==> src/rtl/tt_mux_pkg.sv <==
// Shared types and bus layout for the tile-array project-select controller.
// Field offsets describe the iw/ow buses seen by every project wrapper.
package tt_mux_pkg;

    typedef enum logic [1:0] {
        ST_IDLE,
        ST_ISOLATE,
        ST_RESET,
        ST_RUN
    } state_e;

    localparam int IW_W = 18;
    localparam int OW_W = 24;

    localparam int IW_CLK    = 0;
    localparam int IW_RSTN   = 1;
    localparam int IW_UI_LO  = 2;
    localparam int IW_UI_HI  = 9;
    localparam int IW_UIO_LO = 10;
    localparam int IW_UIO_HI = 17;

    localparam int OW_UO_LO  = 0;
    localparam int OW_UO_HI  = 7;
    localparam int OW_UIO_LO = 8;
    localparam int OW_UIO_HI = 15;
    localparam int OW_OE_LO  = 16;
    localparam int OW_OE_HI  = 23;

    function automatic logic [IW_W-1:0] pack_iw(
        input logic       clk_b,
        input logic       rstn_b,
        input logic [7:0] ui_b,
        input logic [7:0] uio_b
    );
        logic [IW_W-1:0] iw;
        iw                      = '0;
        iw[IW_CLK]              = clk_b;
        iw[IW_RSTN]             = rstn_b;
        iw[IW_UI_HI:IW_UI_LO]   = ui_b;
        iw[IW_UIO_HI:IW_UIO_LO] = uio_b;
        return iw;
    endfunction

endpackage

==> src/rtl/tt_mux_ow_sel.sv <==
// Return-path mux: picks one project's ow word and registers it once.
// clr_i zeroes the register synchronously so the pads never see a stale project.
module tt_mux_ow_sel
    import tt_mux_pkg::*;
#(
    parameter int N_PROJ = 16,
    parameter int SEL_W  = 4
) (
    input  logic                   clk,
    input  logic                   rst,
    input  logic                   clr_i,
    input  logic [SEL_W-1:0]       sel_i,
    input  logic [N_PROJ*OW_W-1:0] ow_all_i,
    output logic [OW_W-1:0]        ow_o
);

    logic [OW_W-1:0] mux;
    logic [OW_W-1:0] ow_q;
    logic [OW_W-1:0] ow_d;

    always_comb begin
        mux = '0;
        for (int k = 0; k < N_PROJ; k++) begin
            if (sel_i == SEL_W'(k)) begin
                mux = ow_all_i[k*OW_W +: OW_W];
            end
        end
    end

    always_comb begin
        ow_d = clr_i ? '0 : mux;
    end

    always_ff @(posedge clk or posedge rst) begin
        if (rst) begin
            ow_q <= '0;
        end else begin
            ow_q <= ow_d;
        end
    end

    assign ow_o = ow_q;

endmodule

==> src/rtl/tt_mux_ctrl.sv <==
// Project-select controller: isolate old project, reset new one, then run.
// Owns the shared iw bus, the one-hot ena lines and the registered ow return.
module tt_mux_ctrl
    import tt_mux_pkg::*;
#(
    parameter int N_PROJ     = 16,
    parameter int SEL_W      = 4,
    parameter int RST_CYCLES = 8
) (
    input  logic                   clk,
    input  logic                   rst,
    input  logic                   sel_valid,
    output logic                   sel_ready,
    input  logic                   sel_off,
    input  logic [SEL_W-1:0]       sel_addr,
    output logic                   sel_err,
    output logic [SEL_W-1:0]       cur_sel,
    output logic                   active,
    input  logic [7:0]             pad_ui_in,
    input  logic [7:0]             pad_uio_in,
    input  logic                   pad_rst_n,
    output logic [N_PROJ-1:0]      proj_ena,
    output logic [IW_W-1:0]        proj_iw,
    input  logic [N_PROJ*OW_W-1:0] proj_ow_all,
    output logic [OW_W-1:0]        pad_ow
);

    state_e           state_q, state_d;
    logic [SEL_W-1:0] tgt_q, tgt_d;
    logic [7:0]       cnt_q, cnt_d;
    logic             off_q, off_d;
    logic             err_q, err_d;
    logic [7:0]       ui_q, uio_q;
    logic             rstn_q;
    logic             accept;
    logic             bad_addr;
    logic             ena_on;
    logic             ow_clr;

    assign sel_ready = (state_q == ST_IDLE) || (state_q == ST_RUN);
    assign accept    = sel_valid & sel_ready;
    assign bad_addr  = 32'(sel_addr) >= N_PROJ;

    always_comb begin
        state_d = state_q;
        tgt_d   = tgt_q;
        cnt_d   = cnt_q;
        off_d   = off_q;
        err_d   = 1'b0;
        unique case (state_q)
            ST_IDLE, ST_RUN: begin
                if (accept) begin
                    state_d = ST_ISOLATE;
                    off_d   = sel_off | bad_addr;
                    err_d   = ~sel_off & bad_addr;
                    if (!(sel_off | bad_addr)) begin
                        tgt_d = sel_addr;
                    end
                end
            end
            ST_ISOLATE: begin
                cnt_d   = 8'(RST_CYCLES - 1);
                state_d = off_q ? ST_IDLE : ST_RESET;
            end
            ST_RESET: begin
                if (cnt_q == 8'd0) begin
                    state_d = ST_RUN;
                end else begin
                    cnt_d = cnt_q - 8'd1;
                end
            end
            default: state_d = ST_IDLE;
        endcase
    end

    always_ff @(posedge clk or posedge rst) begin
        if (rst) begin
            state_q <= ST_IDLE;
            tgt_q   <= '0;
            cnt_q   <= '0;
            off_q   <= 1'b0;
            err_q   <= 1'b0;
        end else begin
            state_q <= state_d;
            tgt_q   <= tgt_d;
            cnt_q   <= cnt_d;
            off_q   <= off_d;
            err_q   <= err_d;
        end
    end

    always_ff @(posedge clk or posedge rst) begin
        if (rst) begin
            ui_q   <= '0;
            uio_q  <= '0;
            rstn_q <= 1'b0;
        end else begin
            ui_q   <= pad_ui_in;
            uio_q  <= pad_uio_in;
            rstn_q <= pad_rst_n;
        end
    end

    assign active  = state_q == ST_RUN;
    assign ena_on  = (state_q == ST_RESET) || active;
    assign cur_sel = active ? tgt_q : '0;
    assign sel_err = err_q;

    always_comb begin
        proj_ena = '0;
        if (ena_on) begin
            proj_ena = N_PROJ'(1) << tgt_q;
        end
    end

    // Pad inputs only reach the project once it is running; RESET holds rst_n low.
    always_comb begin
        proj_iw = pack_iw(clk,
                          active & rstn_q,
                          active ? ui_q : 8'h00,
                          active ? uio_q : 8'h00);
    end

    // Clear on the edge that leaves RUN so ISOLATE already sees pad_ow = 0.
    assign ow_clr = !((state_q == ST_RUN) && (state_d == ST_RUN));

    tt_mux_ow_sel #(
        .N_PROJ (N_PROJ),
        .SEL_W  (SEL_W)
    ) u_ow_sel (
        .clk      (clk),
        .rst      (rst),
        .clr_i    (ow_clr),
        .sel_i    (tgt_q),
        .ow_all_i (proj_ow_all),
        .ow_o     (pad_ow)
    );

endmodule

==> config.mk <==
export PLATFORM = asap7
export DESIGN_NAME = tt_mux_ctrl
export DESIGN_NICKNAME = d
export VERILOG_FILES = /design/src/rtl/tt_mux_pkg.sv /design/src/rtl/tt_mux_ow_sel.sv /design/src/rtl/tt_mux_ctrl.sv
export SDC_FILE = /design/constraint.sdc
export NUM_CORES = 1
export LEC_CHECK = 0
export BUFFER_PORTS_ARGS = -buffer_cell BUFx2_ASAP7_75t_R
export CORE_MARGIN = 1
export CORE_UTILIZATION = 45
export CORNER = WC
export DETAILED_ROUTE_END_ITERATION = 16
export GPL_TIMING_DRIVEN = 1
export PLACE_DENSITY = 0.87
export SYNTH_ARGS = -nofsm -noshare
export SYNTH_HDL_FRONTEND = slang
export SYNTH_SLANG_ARGS = --single-unit
==> constraint.sdc <==
# times in ps, capacitances in fF
create_clock -name clk -period 559 [get_ports clk]
set_input_delay 167.7 -clock clk [delete_from_list [all_inputs] [get_ports clk]]
set_output_delay 167.7 -clock clk [all_outputs]
set_load 2 [all_outputs]
======== Word level (Yosys, flattened, before mapping) ========
Index checks and enable logic that the tools add are counted.
W data, S select, Z words.
storage, ports and cells
  bits in registers ....................... 56
  input bits .............................. 409
  output and inout port bits .............. 65
  word-level logic and storage cells ...... 71
cells by class
  $add $sub $neg .......................... 1
  equal/unequal tests ..................... 20
  shifts and indexed selects .............. 1
  mux-type cells .......................... 27
  bitwise operators ....................... 3
  reductions and logical operators ........ 11
operators with widths
  kind                    number
  $mux W24                17
  $eq A4 B4 Y1 const B    8
  $mux W8                 3
  $eq A4 B3 Y1 const B    4
  $mux W16                1
  $pmux W8 S2             1
  $shl A1 B4 Y16 const A  1
  $eq A4 B2 Y1 const B    2
  $logic_not A8 Y1        1
  $sub A8 B1 Y8 const B   1
  $eq A2 B2 Y1 const B    3
  $mux W2                 3
  $pmux W2 S3             1
  $eq A4 B1 Y1 const B    1
  $logic_not A4 Y1        1
  $mux W4                 1
  $reduce_and A2 Y1       2
  $reduce_and A3 Y1       1
  $and A1 B1 Y1           2
  $eq A2 B1 Y1 const B    1
  $logic_not A2 Y1        1
  $logic_or A1 B1 Y1      2
  $ne A2 B2 Y1 const B    1
  $reduce_bool A2 Y1      1
  other kinds (3)         3

======== Longest topological paths before layout ========
  depth after elaboration ................. 18
  depth in mapped cells ................... 8
  gate-level depth less buffers ........... 6

======== Cells and area by module ========
A second synthesis with hierarchy kept.
second synthesis, totals
  cells, all modules ...................... 756
  area, all modules ....................... 91.723 sq um
modules (own cells, without submodules)
  module         times used  cells an instance  area each (sq um)  seq. area each (sq um)
  tt_mux_ow_sel  1           595                68.045             9.098
  tt_mux_ctrl    1           161                23.678             12.131

==> results.tsv <==
stage	metric	value	unit
outcome	status	complete, no violations	
global_routing	Remaining Overflow, GRT	0	
clock_network	H-tree lvl count	3	
setup_path	chain of cells forming the critical path	BUFx3 > BUFx6f > BUFx10 > NOR2x2 > BUFx2	
yosys	largest area contributor in the netlist	DFFASRHQNx1	
placement	HPWL reported at the end of detailed placement	3080	microns
die	Die Height	16.3	microns
die	row count	52	
die	Initial Utilization	46.0	%
routing	total number of vias	11200	
yosys	distinct cell type count after synthesis	38	
timing	number of failing setup endpoints in the final timing report	0	
final_layout	fraction of the core area covered by cells at the end of the flow	68.5	%
yosys	number of instances in the synthesized netlist	744	
routing	per-cell via count in the routed design	8.00	
timing	Relative slew margins	40.5	%
setup_path	number of cells on the worst reg-to-reg path	9	
routing	wirelength, routed	4000	microns
routing	DRC violation total after the first TritonRoute iteration	470	
die	die width	16.3	microns
clock_network	insertion delay to the later sink of the worst-skew pair	87	ps
clock_network	Bufs on Longest Clock Path	2	
final_layout	Inserted Diodes	0	
setup_path	critical register-to-register path startpoint	tgt_q[1]	
final_layout	leading cell type in the layout, fill and taps excluded	BUFx2	
power	maximum vdd drop	2.32	mV
power	leakage power figure	1.70	uW
routing	DR WL/cell	2.86	microns
job	max-cap violation count	0	
global_routing	maximum number of pins on one net before global-route repair	64	
die	io pins	474	
global_routing	number of global-route vias before repair	10400	
die	floorplan die area	266	sq um
timing	worst clock skew	10.6	ps
timing	worst slew pin tran	191	ps
routing	iteration count of the initial detailed-routing pass	5	
setup_path	Critical Setup Path Class	reg2out	
timing	final hold violation count	0	
setup_path	endpoint of the worst setup timing path	cur_sel[0]	
clock_network	CTS tree	built	
setup_path	cell type of the slowest stage on the worst timing path	DFFASRHQNx1	
yosys	part of the Yosys area used for sequential elements	23.0	%
setup_path	Critical Path Source	tgt_q[0]	
final_layout	fin nets	1695	
final_layout	Filler cells	1132	
power	PD cells	7340	mW/mm^2
final_layout	Non-Filler Instances	1395	
setup_path	worst-path fanout max	63	
placement	number of placed instances with taps included	1327	
hold_path	min-delay worst type	in2reg	
timing	clock period minus final worst setup slack	551	ps
timing	fin worst setup slack	7.90	ps
yosys	Avg Synthesized Cell Area	0.124	sq um
yosys	largest cells by area after synthesis	DFFASRHQNx1, AO21x1, AO221x1	
timing	final cycle utilization of the critical path	98.6	%
placement	count of input and output buffers	472	
timing	number of max-slew violations in the final report	0	
timing	Fmax	1810	MHz
final_layout	multi-input combinational cell area	64.2	sq um
clock_network	clock root buffer	BUFx4	
final_layout	most frequent cells in the layout	BUFx2, AO21x1, AO221x1, OA21x2, AND2x2	
placement	global placement routability congestion	0.604	
yosys	Synth async-reset ratio	100	%
yosys	total of warnings raised by yosys	1	
yosys	summed instance area of the synthesized netlist	92.1	sq um
global_routing	first-pass GRT wire length	5640	microns
routing	number of remaining DRC errors	0	
clock_network	hold bufs inserted after CTS	0	
timing	Fin Hold WS	65.7	ps
setup_path	Worst Setup Start Kind	flop	
global_routing	total global routing track utilization	17.2	%
setup_path	critical path arrival	383	ps
setup_path	CP max stage delay	93	ps
final_layout	share of post-route cells with drive strength above 1	61.9	%
clock_network	cts bufs inserted	9	
final_layout	layout overhead on the synthesized area	48.9	%
yosys	top cell type's share of synthesized area	23.0	%
placement	worst setup slack after placement	5.91	ps
routing	number of nets with antenna violations after detailed routing	0	
setup_path	required time of the critical path	391	ps
setup_path	FF-to-FF End	u_ow_sel.ow_o[19]	
yosys	number of flip-flops and latches in the synthesized netlist	56	
die	Std-Cell Core Area	200	sq um
final_layout	sequential standard cell area	21.2	sq um
setup_path	Reg2Reg Setup Slack	14	ps
yosys	prevailing post-synth register cell	DFFASRHQNx1	
setup_path	crit end category	output pin	
clock_network	clock-pin slew reported for the worst setup and hold paths after clock tree synthesis	40	ps
timing	setup repair after global routing missed its margin	yes	
[power breakdown]
group	internal [uW]	switching (uW)	total, uW	leakage, uW
registers	91.6	11.4	103	0.122
clock network	68.8	39.8	109	0.0489
logic	403	390	795	1.53
total	564	441	1010	1.70
[worst max-delay path: cells and delay by family, from the launching register on]
kind	cells	cell delay, ps
DFF	1	93
buffers and inverters	4	156
and+or+nand+nor	1	32
[Yosys cell counts (15+ instances only)]
master,number
AND2x2,64
AND3x1,31
AO21x1,115
AO221x1,64
AO22x1,44
BUFx2,59
DFFASRHQNx1,56
INVx1,35
NOR2x1,25
OA211x2,24
OA21x2,62
OA22x2,19
OR2x2,15
[how the worst min path moves through the flow]
stage	start	endpoint	cells past startpoint
finish	pad_ui_in[0]	ui_q[0]	1
global route	pad_ui_in[0]	ui_q[0]	1
CTS	pad_ui_in[0]	ui_q[0]	1
detailed placement	cnt_q[2]	cnt_q[2]	1
global placement	cnt_q[2]	cnt_q[2]	1
floorplan	cnt_q[2]	cnt_q[2]	1
[what timing repair did]
item | in CTS | in global routing
endpoints found under the hold margin | 0 | 0
setup buffers | 31 | 14
setup endpoints to repair | 36 | 49
pin swaps | 5 | 3
cloned | 5 | 2
resized for setup | 34 | 33
[logic make-up after synthesis]
| group | Yosys count | synth area share [%] |
|---|---|---|
| AOI/OAI and AO/OA | 369 | 47.7 |
| and+or+nand+nor | 200 | 20.4 |
| buffers and inverters | 115 | 8.45 |
| DFF | 56 | 23.0 |
| xor gates and xnor gates | 2 | 0.348 |
| other | 2 | 0.0950 |
[flip-flops by register name, summed over array words and instances (netlist names)]
register	count
rstn_q	1
tgt_q	4
cnt_q	8
u_ow_sel.ow_o	24
state_q	2
ui_q	8
uio_q	8
off_q	1
[layer usage]
layer,routed length (microns),share of wire (%),up-vias,track usage [%]
M2,1170,29,5476,37.1
M5,401,10,2,9.28
M1,-,-,3932,-
M4,771,19,343,8.57
M6,0,0,0,0
M7,0,0,-,0
M3,1650,41,1411,30.3
[area by class of cell]
class | count | area share, %
timing repair buffer | 546 | 30.4
tie | 57 | 1.82
multi-input combinational | 575 | 46.8
tap | 104 | 2.21
clock buffer | 17 | 1.86
clock inverter | 1 | 0.0532
inverter | 39 | 1.36
sequential | 56 | 15.5
[stage by stage]
stage               TNS [ps]  area, sq um  total power, uW
floorplan                  0         94.5              683
global placement           0          128              802
detailed placement         0          128              807
CTS                        0          135              965
global route           -16.8          137             1040
finish                     0          137             1010
No activity file was read; power rests on OpenSTA's default activity.
